<file path="config.mk">
export PLATFORM = ihp-sg13g2
export DESIGN_NAME = phase_cmd_ctrl
export DESIGN_NICKNAME = d
export VERILOG_FILES = /design/src/rtl/phase_ctrl_pkg.sv /design/src/rtl/rx_byte_fetch.sv /design/src/rtl/phase_cmd_ctrl.sv
export SDC_FILE = /design/constraint.sdc
export NUM_CORES = 1
export LEC_CHECK = 0
export ABC_CLOCK_PERIOD_IN_PS = 2900
export BUFFER_PORTS_ARGS = -buffer_cell sg13g2_buf_2
export CAP_MARGIN = 20
export CORE_MARGIN = 25
export CORE_UTILIZATION = 24
export DETAILED_ROUTE_END_ITERATION = 12
export SLEW_MARGIN = 20
export SYNTH_ARGS = -nofsm -noshare
export SYNTH_HDL_FRONTEND = slang
export SYNTH_HIERARCHICAL = 1
export SYNTH_SLANG_ARGS = --single-unit
export TNS_END_PERCENT = 100
</file>
<file path="constraint.sdc">
create_clock -name clk -period 2.9 [get_ports clk]
set_clock_uncertainty 0.15 [all_clocks]
set_input_delay 0.145 -clock clk [delete_from_list [all_inputs] [get_ports clk]]
set_output_delay 0.145 -clock clk [all_outputs]
set_load 0.01 [all_outputs]
</file>
<file path="src/rtl/phase_ctrl_pkg.sv">
// Shared opcodes, reply bytes and FSM states for phase_cmd_ctrl.
// Optional feature macro: PHASE_READBACK_EN (enables the GET opcode).
package phase_ctrl_pkg;

  typedef enum logic [7:0] {
    OP_SET    = 8'h01,
    OP_COMMIT = 8'h02,
    OP_GET    = 8'h03
  } opcode_e;

  localparam logic [7:0] ACK = 8'hA5;
  localparam logic [7:0] NAK = 8'h5A;

  typedef enum logic [2:0] {
    S_OP,
    S_CH,
    S_PH,
    S_ACK,
    S_NAK,
    S_GCH,
    S_DAT
  } state_e;

endpackage

</file>
<file path="src/rtl/rx_byte_fetch.sv">
// Single-outstanding RX FIFO reader; buffers one byte behind a valid/take handshake.
// Optional feature macro: PHASE_READBACK_EN (no effect in this block).
module rx_byte_fetch (
  input  logic       clk,
  input  logic       rst,
  input  logic       i_en,
  input  logic       i_take,
  input  logic       i_rx_empty,
  input  logic       i_rx_valid,
  input  logic [7:0] i_rx_data,
  output logic       o_rx_rd,
  output logic [7:0] o_byte,
  output logic       o_valid
);

  logic       r_pend;
  logic       r_have;
  logic [7:0] r_byte;

  // A pop is issued only with an empty buffer, so nothing is ever fetched
  // ahead while the consumer is busy pushing a reply.
  assign o_rx_rd = i_en && !i_rx_empty && !r_pend && !r_have;
  assign o_byte  = r_byte;
  assign o_valid = r_have;

  always_ff @(posedge clk or posedge rst) begin
    if (rst) begin
      r_pend <= 1'b0;
      r_have <= 1'b0;
      r_byte <= '0;
    end else begin
      if (o_rx_rd)
        r_pend <= 1'b1;
      else if (i_rx_valid)
        r_pend <= 1'b0;

      if (i_rx_valid && r_pend) begin
        r_have <= 1'b1;
        r_byte <= i_rx_data;
      end else if (i_take) begin
        r_have <= 1'b0;
      end
    end
  end

endmodule

</file>
<file path="src/rtl/phase_cmd_ctrl.sv">
// Host packet parser with shadowed phase registers committed atomically on period_tick.
// Optional feature macro: PHASE_READBACK_EN (adds opcode 0x03 GET ch -> active phase byte).
module phase_cmd_ctrl
  import phase_ctrl_pkg::*;
#(
  parameter int NUM_CHANNELS = 2,
  parameter int PHASE_W      = 8,
  parameter int PERIOD       = 256,
  parameter int TIMEOUT_CYC  = 65535
) (
  input  logic                                 clk,
  input  logic                                 rst,
  input  logic                                 period_tick,
  input  logic [7:0]                           rxfifo_data,
  input  logic                                 rxfifo_valid,
  input  logic                                 rxfifo_empty,
  output logic                                 rxfifo_rd,
  input  logic                                 txfifo_full,
  output logic                                 txfifo_wr,
  output logic [7:0]                           txfifo_data,
  output logic [NUM_CHANNELS-1:0][PHASE_W-1:0] phases,
  output logic                                 commit_pending,
  output logic                                 read_error
);

  localparam int CW = $clog2(TIMEOUT_CYC + 1);

  state_e                             r_state, w_next;
  logic [7:0]                         r_ch;
  logic [NUM_CHANNELS-1:0][PHASE_W-1:0] r_shadow;
  logic [NUM_CHANNELS-1:0][PHASE_W-1:0] r_phases;
  logic                               r_pend;
  logic                               r_err;
  logic [CW-1:0]                      r_cnt;

  logic       w_en, w_take, w_wait, w_timeout;
  logic [7:0] w_byte;
  logic       w_byte_valid;
  logic       w_load_ch, w_set_shadow, w_commit_req, w_set_err;
  logic       w_ch_ok, w_ph_ok;

  rx_byte_fetch u_fetch (
    .clk        (clk),
    .rst        (rst),
    .i_en       (w_en),
    .i_take     (w_take),
    .i_rx_empty (rxfifo_empty),
    .i_rx_valid (rxfifo_valid),
    .i_rx_data  (rxfifo_data),
    .o_rx_rd    (rxfifo_rd),
    .o_byte     (w_byte),
    .o_valid    (w_byte_valid)
  );

  assign w_en      = (r_state == S_OP) || (r_state == S_CH) ||
                     (r_state == S_PH) || (r_state == S_GCH);
  assign w_take    = w_en && w_byte_valid;
  assign w_wait    = (r_state == S_CH) || (r_state == S_PH) || (r_state == S_GCH);
  assign w_timeout = (r_cnt == CW'(TIMEOUT_CYC - 1));
  assign w_ch_ok   = ({24'd0, r_ch} < 32'(NUM_CHANNELS));
  assign w_ph_ok   = ({24'd0, w_byte} < 32'(PERIOD));

  assign phases         = r_phases;
  assign commit_pending = r_pend;
  assign read_error     = r_err;

`ifdef PHASE_READBACK_EN
  logic [7:0] r_dat;
  logic [7:0] w_dat_sel;
  logic       w_get_ok;
  logic       w_load_dat;

  assign w_get_ok = ({24'd0, w_byte} < 32'(NUM_CHANNELS));

  always_comb begin
    w_dat_sel = '0;
    for (int unsigned i = 0; i < NUM_CHANNELS; i++)
      if (w_byte == 8'(i)) w_dat_sel = 8'(r_phases[i]);
  end

  always_ff @(posedge clk or posedge rst) begin
    if (rst)             r_dat <= '0;
    else if (w_load_dat) r_dat <= w_dat_sel;
  end
`endif

  always_comb begin
    w_next       = r_state;
    w_load_ch    = 1'b0;
    w_set_shadow = 1'b0;
    w_commit_req = 1'b0;
    w_set_err    = 1'b0;
    txfifo_wr    = 1'b0;
    txfifo_data  = '0;
`ifdef PHASE_READBACK_EN
    w_load_dat   = 1'b0;
`endif
    case (r_state)
      S_OP: begin
        if (w_take) begin
          case (w_byte)
            OP_SET:    w_next = S_CH;
            OP_COMMIT: begin
              w_commit_req = 1'b1;
              w_next       = S_ACK;
            end
`ifdef PHASE_READBACK_EN
            OP_GET:    w_next = S_GCH;
`endif
            default: begin
              w_set_err = 1'b1;
              w_next    = S_NAK;
            end
          endcase
        end
      end
      S_CH: begin
        if (w_take) begin
          w_load_ch = 1'b1;
          w_next    = S_PH;
        end else if (w_timeout) begin
          w_set_err = 1'b1;
          w_next    = S_OP;
        end
      end
      S_PH: begin
        if (w_take) begin
          if (w_ch_ok && w_ph_ok) begin
            w_set_shadow = 1'b1;
            w_next       = S_OP;
          end else begin
            w_set_err = 1'b1;
            w_next    = S_NAK;
          end
        end else if (w_timeout) begin
          w_set_err = 1'b1;
          w_next    = S_OP;
        end
      end
`ifdef PHASE_READBACK_EN
      // GET's channel byte is guarded by the same idle timeout as SET.
      S_GCH: begin
        if (w_take) begin
          if (w_get_ok) begin
            w_load_dat = 1'b1;
            w_next     = S_DAT;
          end else begin
            w_set_err = 1'b1;
            w_next    = S_NAK;
          end
        end else if (w_timeout) begin
          w_set_err = 1'b1;
          w_next    = S_OP;
        end
      end
      S_DAT: begin
        txfifo_data = r_dat;
        if (!txfifo_full) begin
          txfifo_wr = 1'b1;
          w_next    = S_OP;
        end
      end
`endif
      S_ACK: begin
        txfifo_data = ACK;
        if (!txfifo_full) begin
          txfifo_wr = 1'b1;
          w_next    = S_OP;
        end
      end
      S_NAK: begin
        txfifo_data = NAK;
        if (!txfifo_full) begin
          txfifo_wr = 1'b1;
          w_next    = S_OP;
        end
      end
      default: w_next = S_OP;
    endcase
  end

  always_ff @(posedge clk or posedge rst) begin
    if (rst) begin
      r_state  <= S_OP;
      r_ch     <= '0;
      r_shadow <= '0;
      r_phases <= '0;
      r_pend   <= 1'b0;
      r_err    <= 1'b0;
      r_cnt    <= '0;
    end else begin
      r_state <= w_next;
      if (w_load_ch) r_ch <= w_byte;
      for (int unsigned i = 0; i < NUM_CHANNELS; i++)
        if (w_set_shadow && (r_ch == 8'(i))) r_shadow[i] <= PHASE_W'(w_byte);
      if (period_tick && r_pend) r_phases <= r_shadow;
      // A COMMIT landing on the tick cycle stays pending for the next tick.
      if (w_commit_req)     r_pend <= 1'b1;
      else if (period_tick) r_pend <= 1'b0;
      if (w_set_err) r_err <= 1'b1;
      if (w_wait && !w_take) r_cnt <= r_cnt + CW'(1);
      else                   r_cnt <= '0;
    end
  end

endmodule
</file>
<file path="ihp-sg13g2_excerpts/config.mk">
# From ihp-sg13g2/config.mk (excerpt)
# The design's config.mk overrides what is set with ?=.
export DONT_USE_CELLS += \
sg13g2_lgcp_1 \
sg13g2_sighold \
sg13g2_slgcp_1 \
sg13g2_dfrbp_2
export MIN_ROUTING_LAYER    ?= Metal2
export MAX_ROUTING_LAYER    ?= Metal5
</file>
<file path="ihp-sg13g2_excerpts/tech.lef">
# From ihp-sg13g2/lef/sg13g2_tech.lef (excerpt)
LAYER Metal2
  TYPE ROUTING ;
  DIRECTION VERTICAL ;
  PITCH 0.48 ;
  WIDTH 0.20 ;
END Metal2
LAYER Metal3
  TYPE ROUTING ;
  DIRECTION HORIZONTAL ;
  PITCH 0.42 ;
  WIDTH 0.20 ;
END Metal3
LAYER Metal4
  TYPE ROUTING ;
  DIRECTION VERTICAL ;
  PITCH 0.48 ;
  WIDTH 0.20 ;
END Metal4
LAYER Metal5
  TYPE ROUTING ;
  DIRECTION HORIZONTAL ;
  PITCH 0.42 ;
  WIDTH 0.20 ;
END Metal5
# From ihp-sg13g2/lef/sg13g2_stdcell.lef (excerpt)
SITE CoreSite
  CLASS CORE ;
  SIZE 0.48 BY 3.78 ;
END CoreSite
</file>
<file path="ihp-sg13g2_excerpts/setRC.tcl">
# From ihp-sg13g2/setRC.tcl (excerpt)
# Resistance in kohm and capacitance in pF, per um of wire. Final timing uses extracted values instead.
set_layer_rc -layer Metal2 -resistance 2.53519E-03 -capacitance 1.69121E-04
set_layer_rc -layer Metal3 -resistance 1.54329E-03 -capacitance 1.82832E-04
set_layer_rc -layer Metal4 -resistance 6.31424E-04 -capacitance 1.66454E-04
set_layer_rc -layer Metal5 -resistance 6.84051E-04 -capacitance 8.57431E-05
set_wire_rc -signal -resistance 2.07259E-03 -capacitance 1.73072E-04
set_wire_rc -clock -resistance 2.48603E-03 -capacitance 1.44812E-04
</file>
<file path="ihp-sg13g2_excerpts/cells.lib">
/* An excerpt, not the whole library; the values are those that the flow read. It holds, for a
   selection of cell families, the type with the most instances after synthesis of the first run.
   Some cells of the worst setup path after synthesis of the first run are included. Some of that
   path's arcs have their delay table, with only the index points near the path's slews and loads.
   Where several tables fit an arc's edges, the slowest sets its delay; tables that set no delay on
   this path are left out. Other cells, attributes and tables are omitted. */
/* ihp-sg13g2/lib/sg13g2_stdcell_typ_1p20V_25C.lib */
library (sg13g2_stdcell_typ_1p20V_25C) {
  delay_model : table_lookup;
  capacitive_load_unit (1,pf);
  leakage_power_unit : "1pW";
  time_unit : "1ns";
  voltage_unit : "1V";
  nom_temperature : 25;
  nom_voltage : 1.2;
  operating_conditions (sg13g2_stdcell_typ_1p20V_25C) {
    process : 1;
    temperature : 25;
    voltage : 1.2;
  }
  lu_table_template (TIMING_DELAY_7x7ds1) {
    variable_1 : input_net_transition;
    variable_2 : total_output_net_capacitance;
  }
  cell (sg13g2_dfrbpq_1) {
    area : 48.9888;
    cell_leakage_power : 510.516;
    pin (Q) {
      direction : "output";
      function : "IQ";
      timing () {
        related_pin : "CLK";
        timing_sense : non_unate;
        timing_type : rising_edge;
        cell_fall (TIMING_DELAY_7x7ds1) {
          index_1 ("0.0186, 0.0966");
          index_2 ("0.0234, 0.039");
          values ( \
            "0.209118, 0.243731", \
            "0.246853, 0.281603" \
          );
        }
      }
    }
    pin (CLK) {
      direction : "input";
      capacitance : 0.00276968;
    }
    pin (D) {
      direction : "input";
      capacitance : 0.00141962;
    }
    pin (RESET_B) {
      direction : "input";
      capacitance : 0.00508666;
    }
    ff (IQ,IQN) {
      clear : "RESET_B'";
      clocked_on : "CLK";
      next_state : "D";
    }
  }
  cell (sg13g2_mux2_1) {
    area : 18.144;
    cell_leakage_power : 246.339;
    pin (X) {
      direction : "output";
      function : "(!S*A0)+(S*A1)";
      timing () {
        related_pin : "S";
        timing_sense : negative_unate;
        timing_type : combinational;
        when : "(A0 * !A1)";
        cell_fall (TIMING_DELAY_7x7ds1) {
          index_1 ("0.0966, 0.174, 0.3294");
          index_2 ("0.001, 0.0234");
          values ( \
            "0.171992, 0.237997", \
            "0.193266, 0.259153", \
            "0.223782, 0.289763" \
          );
        }
      }
    }
    pin (A0) {
      direction : "input";
      capacitance : 0.00278055;
    }
    pin (A1) {
      direction : "input";
      capacitance : 0.00288461;
    }
    pin (S) {
      direction : "input";
      capacitance : 0.00505031;
    }
  }
  cell (sg13g2_nand2_1) {
    area : 7.2576;
    cell_leakage_power : 81.2456;
    pin (Y) {
      direction : "output";
      function : "!(A*B)";
    }
    pin (A) {
      direction : "input";
      capacitance : 0.00288593;
    }
    pin (B) {
      direction : "input";
      capacitance : 0.00297812;
    }
  }
  cell (sg13g2_nand3_1) {
    area : 9.072;
    pin (Y) {
      direction : "output";
      function : "!(A*B*C)";
      timing () {
        related_pin : "C";
        timing_sense : negative_unate;
        timing_type : combinational;
        cell_fall (TIMING_DELAY_7x7ds1) {
          index_1 ("0.0186, 0.0966, 0.174");
          index_2 ("0.001, 0.0234, 0.039");
          values ( \
            "0.0571511, 0.192513, 0.285443", \
            "0.0828929, 0.223763, 0.317191", \
            "0.099889, 0.250183, 0.344842" \
          );
        }
      }
    }
    pin (A) {
      direction : "input";
      capacitance : 0.00287977;
    }
    pin (B) {
      direction : "input";
      capacitance : 0.00300949;
    }
    pin (C) {
      direction : "input";
      capacitance : 0.00297917;
    }
  }
  cell (sg13g2_nor2_1) {
    area : 7.2576;
    cell_leakage_power : 82.9235;
    pin (Y) {
      direction : "output";
      function : "!(A+B)";
    }
    pin (A) {
      direction : "input";
      capacitance : 0.00304068;
    }
    pin (B) {
      direction : "input";
      capacitance : 0.00291906;
    }
  }
  cell (sg13g2_nor2_2) {
    area : 10.8864;
    pin (Y) {
      direction : "output";
      function : "!(A+B)";
      timing () {
        related_pin : "A";
        timing_sense : negative_unate;
        timing_type : combinational;
        cell_rise (TIMING_DELAY_7x7ds1) {
          index_1 ("0.0186, 0.0966");
          index_2 ("0.001, 0.0234");
          values ( \
            "0.0393946, 0.106203", \
            "0.0627281, 0.136898" \
          );
        }
      }
    }
    pin (A) {
      direction : "input";
      capacitance : 0.00580332;
    }
    pin (B) {
      direction : "input";
      capacitance : 0.00560432;
    }
  }
}
</file>
# Word level (Yosys, flattened, before mapping)
# Index checks and enable logic that the tools add are counted.
dict set report word_totals {
  ff_bits 71
  output_inout_bits 28
}
dict set report classes {
  addsub 1
  n_lt_le_gt_ge 1
  eq_ne 11
  mux 33
  n_reduce_logical 26
}
# cell count
set ops {}
lappend ops {{$mux 1} 22}
lappend ops {{$mux 3} 6}
lappend ops {{$add 16x1->16 const B} 1}
lappend ops {{$eq 16x16->1 const B} 1}
lappend ops {{$eq 8x1->1 const B} 2}
lappend ops {{$mux 16} 1}
lappend ops {{$pmux 8 s2} 1}
lappend ops {{$pmux 3 s4} 1}
lappend ops {{$logic_and 1x1->1} 9}
lappend ops {{$eq 8x2->1 const B} 1}
lappend ops {{$logic_not 8->1} 1}
lappend ops {{$lt 8x2->1 const B} 1}
lappend ops {{$eq 3x2->1 const B} 2}
lappend ops {{$eq 3x3->1 const B} 2}
lappend ops {{$pmux 3 s2} 1}
lappend ops {{$reduce_bool 2->1} 3}
lappend ops {{$logic_or 1x1->1} 5}
lappend ops {{$logic_not 1->1} 4}
lappend ops {{$ne 2x2->1 const B} 2}
lappend ops {{$reduce_or 2->1} 2}
lappend ops {{$eq 3x1->1 const B} 1}
lappend ops {{$logic_not 3->1} 1}
lappend ops {{$pmux 1 s3} 1}
lappend ops {{$reduce_and 2->1} 1}

# Longest topological paths before layout
# Gate-level depths: netlist of the first run.
dict set report logic_depth {
  ltp_word 8
  depth_mapped 7
  mapped_depth_nobuf 5
}

# Hierarchy
# Netlist of the first run, hierarchy kept.
# mod n_inst cells_each area_per_inst_um2 seq_area_each_um2
set modules_own_cells {}
lappend modules_own_cells {phase_cmd_ctrl 1 228 4933.4 2988.3}
lappend modules_own_cells {rx_byte_fetch 1 27 711.2 489.9}

# Worst setup path after synthesis of the first run
# No wires, ideal clock.
dict set report synth_path {
  kind {reg-to-reg}
  startpoint {register r_state[2]}
  endpoint {register r_shadow[0] in the netlist's numbering}
  t_arrival_ns 0.939
  setup_slack_ns 1.689
  path_stages_with_launch 5
  synth_period_minus_slack_ns 1.211
  cell_sequence {dfrbpq_1 -> nor2_2 -> nand3_1 -> nor3_2 -> mux2_1}
}
dict set report synth_between {
  elab_chain_len 8
  elab_cells_between_ends 11
}
# element line
set synth_lines {}
lappend synth_lines {{start, declared} phase_cmd_ctrl.sv:28} ;# state_e r_state, w_next;
lappend synth_lines {{start signal, assigned} phase_cmd_ctrl.sv:192} ;# r_state <= w_next;
lappend synth_lines {{$eq 3x1->1 or $logic_not 3->1 (tied branches)} phase_cmd_ctrl.sv:55} ;# assign w_en = (r_state == S_OP) || (r_state == S_CH) ||
lappend synth_lines {{$logic_or 1x1->1 (2 in series)} phase_cmd_ctrl.sv:55}
lappend synth_lines {{$logic_or 1x1->1} phase_cmd_ctrl.sv:56} ;# (r_state == S_PH) || (r_state == S_GCH);
lappend synth_lines {{$logic_and 1x1->1} phase_cmd_ctrl.sv:57} ;# assign w_take = w_en && w_byte_valid;
lappend synth_lines {{$mux 1} phase_cmd_ctrl.sv:127} ;# if (w_take) begin
lappend synth_lines {{$mux 1 *} phase_cmd_ctrl.sv:98} ;# case (r_state)
lappend synth_lines {{$logic_and 1x1->1 *} phase_cmd_ctrl.sv:195} ;# if (w_set_shadow && (r_ch == 8'(i))) r_shadow[i] <= PHASE_W'(w_byte);
lappend synth_lines {{end signal, assigned by index} phase_cmd_ctrl.sv:195}
lappend synth_lines {{end, declared} phase_cmd_ctrl.sv:30} ;# logic [NUM_CHANNELS-1:0][PHASE_W-1:0] r_shadow;
# Every way passes the cells marked *; elsewhere a longest branch is shown, timed or not.
# A chain may end at the register's enable or synchronous reset.

# Worst setup path in the final report of the first run
dict set report layout_path {
  startpoint {register r_state[0]}
  endpoint {output port txfifo_wr}
}
dict set report layout_between {
  elab_chain_len 3
  elab_cells_between_ends 4
}
# element line
set layout_lines {}
lappend layout_lines {{$eq 3x3->1 or $eq 3x2->1 (tied branches)} phase_cmd_ctrl.sv:98}
lappend layout_lines {{$reduce_or 2->1 (no line) *} -}
lappend layout_lines {{$mux 1 *} -}
lappend layout_lines {{end, declared} phase_cmd_ctrl.sv:19} ;# output logic txfifo_wr,
# Marks and branches as above.

# Cells and area after synthesis of the first run, for the excerpt's cell types
# cell_type count area_um2
set synth_cell_usage {}
lappend synth_cell_usage {dfrbpq_1 71 3478.2}
lappend synth_cell_usage {mux2_1 48 870.9}
lappend synth_cell_usage {nor2_1 23 166.9}
lappend synth_cell_usage {nand2_1 11 79.8}
lappend synth_cell_usage {nand3_1 7 63.5}
lappend synth_cell_usage {nor2_2 3 32.7}
lappend synth_cell_usage {{other types (22)} 92 952.6}
lappend synth_cell_usage {total 255 5644.6}

# Cell delays on the worst setup path before layout of the first run
# No wires, ideal clock.
dict set report synth_launch {
  kind {reg-to-reg}
  launch_clk_at_ns 0.0000
}
# cell_type pins edges in_slew_ns load_pF cell_delay_ns
set synth_arcs {}
lappend synth_arcs {dfrbpq_1 {CLK -> Q} {rise -> fall} 0.0000 0.0261 0.2062}
lappend synth_arcs {nor2_2 {A -> Y} {fall -> rise} 0.0868 0.0062 0.0768}
lappend synth_arcs {nand3_1 {C -> Y} {rise -> fall} 0.0499 0.0148 0.1522}
lappend synth_arcs {nor3_2 {B -> Y} {fall -> rise} 0.1453 0.0408 0.2865}
lappend synth_arcs {mux2_1 {S -> X} {rise -> fall} 0.2889 0.0014 0.2171}
dict set report synth_path_end {
  t_arrival_ns 0.9387
  required_ns 2.6280
  setup_slack_ns 1.6892
}

==> results of run 1 <==
## per-layer routing
metal	track usage, %	part of all wire [%]
Metal3	5.72	48
Metal5	0	0
Metal4	0	0.52
Metal2	8.12	52
## cell type report
class,instances,area (sq um)
clock buffers,17,749
inverters,11,59.9
clock inverters,9,49.0
fillers,1483,16000
multi-input cells,160,2000
flip-flops and latches,71,3480
repair buffers,76,762
## sequential cells by signal, indices dropped and copies added (netlist names)
register,cells
read_error,1
r_ch,8
commit_pending,1
u_fetch/r_pend,1
u_fetch/o_byte,8
u_fetch/o_valid,1
phases,16
r_cnt,16
r_state,3
r_shadow,16
## Yosys cell counts (all sizes together)
cell type / count / share of area [%]
a21o: 3 / 0.68
a21oi: 7 / 1.1
a221oi: 1 / 0.26
and2: 2 / 0.32
buf: 13 / 2.0
dfrbpq: 71 / 62
inv: 11 / 1.1
mux2: 48 / 15
nand2: 12 / 1.6
nand2b: 6 / 0.96
nand3: 7 / 1.1
nand3b: 1 / 0.23
nand4: 7 / 1.4
nor2: 26 / 3.5
nor2b: 3 / 0.48
nor3: 8 / 1.7
nor4: 3 / 0.77
o21ai: 8 / 1.3
or2: 1 / 0.19
or3: 1 / 0.23
xnor2: 7 / 1.8
xor2: 9 / 2.3
## worst reg2reg max path: stages (launching register included)
cell and delay [ps]:
dfrbpq_1 220, buf_1 130, nand3_1 200, nor3_2 380
mux2_1 240
## worst paths after layout
| check | slack [ps] | end | depth (start not counted) |
|---|---|---|---|
| worst max-delay path | 1430 | txfifo_wr | 6 |
| worst min-delay path | 140 | read_error | 1 |
| worst max register to register | 1450 | r_shadow[2] | 4 |
| worst min register to register | 140 | read_error | 1 |
| max in group asynchronous | 1450 | phases[3] | 6 |
| min in group asynchronous | 370 | u_fetch/o_byte[0] | 3 |
## stage by stage
step / power (mW) / setup slack, ps
5_1_grt: 3.70 / 1270
2_1_floorplan: 2.19 / 1330
3_3_place_gp: 2.34 / 1510
6_report: 3.55 / 1430
4_1_cts: 3.57 / 1410
3_5_place_dp: 2.36 / 1460
## what timing repair did
action / in CTS / in global routing
hold buffers: 15 / 0
endpoints found under the setup margin: 0 / 0
endpoints found under the hold margin: 14 / 0
## power by group
| group | total [mW] | internal (mW) | switching (mW) |
|---|---|---|---|
| registers | 1.83 | 1.68 | 0.149 |
| logic | 0.552 | 0.294 | 0.257 |
| clock network | 1.17 | 0.833 | 0.335 |
| total | 3.55 | 2.81 | 0.742 |
## cells by family (layout without fill, tap and decap cells)
group           after synthesis  after routing  synth area share [%]
compound gates               19             19                  3.34
xor+xnor                     16             16                  4.11
buf+inv                      24            113                  3.02
flops                        71             71                  61.6
mux                          48             48                  15.4
simple gates                 77             77                  12.5
==> results.json, run 1 <==
{
  "nNetsFinal": 351,
  "grt_pass1_vias": 2293,
  "grt_remaining_overflow": 0,
  "rows": 40,
  "clkLatencyLatePin_ps": 290,
  "syn_area_sq_um": 5640,
  "finalCritPeriodShare_pct": 50.7,
  "io_pins": 42,
  "via_per_inst": 5.91,
  "antenna_found_initial": 0,
  "powerDensity_nw_per_um2": 501,
  "drc_errors": 0,
  "path_cells": "buf_1 -> nor2b_1 -> and2_1 -> nor2_1 -> nor2_1 -> buf_2",
  "endpoint_kind": "primary output",
  "gp_congestion": 0.536,
  "final_area_sq_um": 7090,
  "cts_tree": "built",
  "max_slew.worst_pin.slew_ps": 391,
  "antennaDiodeCount": 0,
  "layout_common_cells": "71 x dfrbpq_1, 48 x mux2_1, 41 x buf_2",
  "setup_tns_ps": 0,
  "path_delay_family": "simple AND/OR/NAND/NOR gates",
  "synthDistinctLibCells": 28,
  "startpoint": "r_state[0]",
  "worstPathMaxFanout": 8,
  "max-cap-violations": 0,
  "timing.rr.start": "r_state[1]",
  "hold_path.class": "reg2reg",
  "numCtsBuffers": 17,
  "h-tree-depth": 4,
  "ys_seq_area_share_pct": 61.6,
  "fmax_mhz": 680,
  "portBuffers": 41,
  "ir_worst_vdd_uv": 4010,
  "wire_per_inst_um": 28.5,
  "post-route-util_pct": 30.7,
  "crit_buf_inv": 2,
  "cts_setup_buffers": 0,
  "syn_area_per_cell_sq_um": 22.1,
  "fin_cells": 344,
  "rsz0062_at_grt": "false",
  "ctsResizeCount": 0,
  "wl_metal3_mm": 4.67,
  "syn_to_final_growth_pct": 25.7,
  "yosysWarnings": 4,
  "die-area_sq_um": 41400,
  "path_class": "reg2out",
  "start_kind": "flop",
  "cp_slowest_cell": "dfrbpq_1",
  "start_util_pct": 24.5,
  "setup_viol": 0,
  "cp_common_cell": "nor2_1",
  "dp_hpwl_mm": 7.37,
  "grt_usage_pct": 3.40,
  "vias": 2034,
  "p_leak_nw": 1050,
  "dp_cells": 303,
  "wl_metal4_um": 51,
  "coreArea_sq_um": 23100,
  "cts-root-buf": "buf_8",
  "layout_min_cycle_time_ps": 1470,
  "routed_wl_mm": 9.80,
  "place_area_sq_um": 6050,
  "wl_metal2_mm": 5.08,
  "outcome": "complete, but fails checks",
  "die_w_um": 203,
  "crit_required_ps": 2610,
  "tap_cells": 0,
  "cp_slowest_stage_delay_ps": 220,
  "whs_ps": 137,
  "grt_first_pass_wirelength_mm": 15.7,
  "drive_above_1_share_pct": 19.5,
  "finalHoldViolations": 0,
  "critical_path_arrival_ps": 1180,
  "cts_num_sinks": 71,
  "ant_nets": 0,
  "dr.first_iter.drc_count": 85,
  "grt_max_degree": 17,
  "clockBufferDepth": 2,
  "slew_headroom_pct": 84.4,
  "syn_inst": 255,
  "synth_fp_nets": 269,
  "final_common_cell": "dfrbpq_1",
  "drv_fanout": 1,
  "die_h_um": 203,
  "slew_viol_final": 0,
  "violations": "max-fanout violations",
  "synth-seq-cells": 71,
  "clkTransAtPathRegs_ps": 30,
  "hold_start": "read_error",
  "firstDrtPassIters": 4
}
Power figures use the tool's default switching activity.
==> run 2, diff against run 1 <==
--- a/config.mk
+++ b/config.mk
@@ -5,7 +5,7 @@
 export SDC_FILE = /design/constraint.sdc
 export NUM_CORES = 1
 export LEC_CHECK = 0
-export ABC_CLOCK_PERIOD_IN_PS = 2900
+export ABC_CLOCK_PERIOD_IN_PS = 1300
 export BUFFER_PORTS_ARGS = -buffer_cell sg13g2_buf_2
 export CAP_MARGIN = 20
 export CORE_MARGIN = 25
==> constraint.sdc (replaced) <==
create_clock -name clk -period 1.3 [get_ports clk]
set_clock_uncertainty 0.15 [all_clocks]
set_input_delay 0.065 -clock clk [delete_from_list [all_inputs] [get_ports clk]]
set_output_delay 0.065 -clock clk [all_outputs]
set_load 0.01 [all_outputs]
==> results.json, run 2 (synthesized netlist as in run 1, its figures left out) <==
{
  "grt_remaining_overflow": 0,
  "max_slew.worst_pin.slew_ps": 338,
  "path_cells": "nand4_1 -> nor4_1 -> nand2b_1 -> a221oi_1 -> o21ai_1",
  "violations": "max-fanout violations",
  "via_per_inst": 5.90,
  "hold_path.class": "reg2reg",
  "dp_cells": 323,
  "wl_metal3_mm": 4.65,
  "hold_start": "read_error",
  "grt_usage_pct": 3.37,
  "firstDrtPassIters": 4,
  "crit_buf_inv": 0,
  "die-area_sq_um": 41400,
  "die_w_um": 203,
  "slew_headroom_pct": 86.5,
  "clkLatencyLatePin_ps": 290,
  "dr.first_iter.drc_count": 68,
  "gp_congestion": 0.555,
  "cts_num_sinks": 71,
  "die_h_um": 203,
  "max-cap-violations": 0,
  "wl_metal2_mm": 5.48,
  "grt_max_degree": 17,
  "grt_first_pass_wirelength_mm": 15.4,
  "drc_errors": 0,
  "rows": 40,
  "vias": 2158,
  "fin_cells": 366,
  "drive_above_1_share_pct": 25.1,
  "routed_wl_mm": 10.2,
  "drv_fanout": 1,
  "layout_common_cells": "68 x dfrbpq_1, 50 x buf_2, 48 x mux2_1",
  "layout_min_cycle_time_ps": 1240,
  "final_area_sq_um": 7370,
  "p_total_mw": 8.03,
  "coreArea_sq_um": 23100,
  "finalHoldViolations": 0,
  "startpoint": "r_cnt[9]",
  "timing.rr.start": "r_cnt[9]",
  "cts-root-buf": "buf_8",
  "slew_viol_final": 0,
  "final_common_cell": "dfrbpq_1",
  "wl_metal4_um": 110,
  "h-tree-depth": 4,
  "setup_tns_ps": 0,
  "cp_slowest_stage_delay_ps": 220,
  "fmax_mhz": 808,
  "ir_worst_vdd_uv": 6870,
  "setup_viol": 0,
  "path_class": "reg2reg",
  "cts_tree": "built",
  "worstPathMaxFanout": 4,
  "antenna_found_initial": 0,
  "portBuffers": 41,
  "crit_required_ps": 1320,
  "place_area_sq_um": 6270,
  "dp_hpwl_mm": 7.76,
  "grt_pass1_vias": 2232,
  "numCtsBuffers": 17,
  "finalCritPeriodShare_pct": 95.2,
  "start_util_pct": 24.5,
  "io_pins": 42,
  "endpoint_kind": "flop",
  "antennaDiodeCount": 0,
  "p_leak_nw": 1040,
  "nNetsFinal": 373,
  "rsz0062_at_grt": "false",
  "clockBufferDepth": 2,
  "clkTransAtPathRegs_ps": 30,
  "wire_per_inst_um": 28.0,
  "path_delay_family": "simple AND/OR/NAND/NOR gates",
  "cp_slowest_cell": "dfrbpq_1",
  "ant_nets": 0,
  "powerDensity_nw_per_um2": 1090,
  "outcome": "complete, but fails checks",
  "start_kind": "flop",
  "syn_to_final_growth_pct": 30.6,
  "post-route-util_pct": 31.9,
  "tap_cells": 0,
  "critical_path_arrival_ps": 1250
}
==> run 2: cell type report <==
type,instances,area (sq um)
clock buffer,17,749
sequential,71,3480
fill,1453,15700
multi-input combinational,160,2030
clock inverter,9,49.0
timing repair buffer,98,992
inverter,11,61.7
==> run 2: per-stage QoR <==
step,hold slack (ps),setup slack (ps)
finish,139,62.6
global route,161,4.11
CTS,142,17.4
detailed placement,101,65.9
global placement,94.8,110
floorplan,17.6,89.2
==> run 2: final timing paths <==
path | slack, ps | cells past startpoint | endpoint
max | 60 | 5 | r_state[0]
min | 140 | 1 | read_error
max reg2reg | 60 | 5 | r_state[0]
min reg2reg | 140 | 1 | read_error
max in group asynchronous | 290 | 5 | r_shadow[12]
min in group asynchronous | 290 | 3 | u_fetch/o_byte[0]
==> run 2: power by group <==
group          internal, mW  switching [mW]
logic                 0.723           0.689
registers              3.76           0.252
clock network          1.86           0.754
total                  6.34            1.70
==> run 2: timing repair <==
action,4_1_cts,5_1_grt
gates resized for setup,5,8
pin swaps,0,3
setup buffers,0,5
hold endpoints to repair,20,0
endpoints found under the setup margin,10,12
hold buffers,13,0
==> run 2: layer usage <==
layer / track usage, % / up-vias / part of all wire, %
Metal1: - / 1140 / -
Metal2: 8.20 / 977 / 54
Metal3: 5.57 / 41 / 45
Metal4: 0 / 0 / 1.1
Metal5: 0 / - / 0
==> run 2: worst reg2reg max path, stage delays in order, from the launching register on <==
cell      delay (ps)
dfrbpq_1         220
nand4_1          180
nor4_1           150
nand2b_1         150
a221oi_1         180
o21ai_1           80
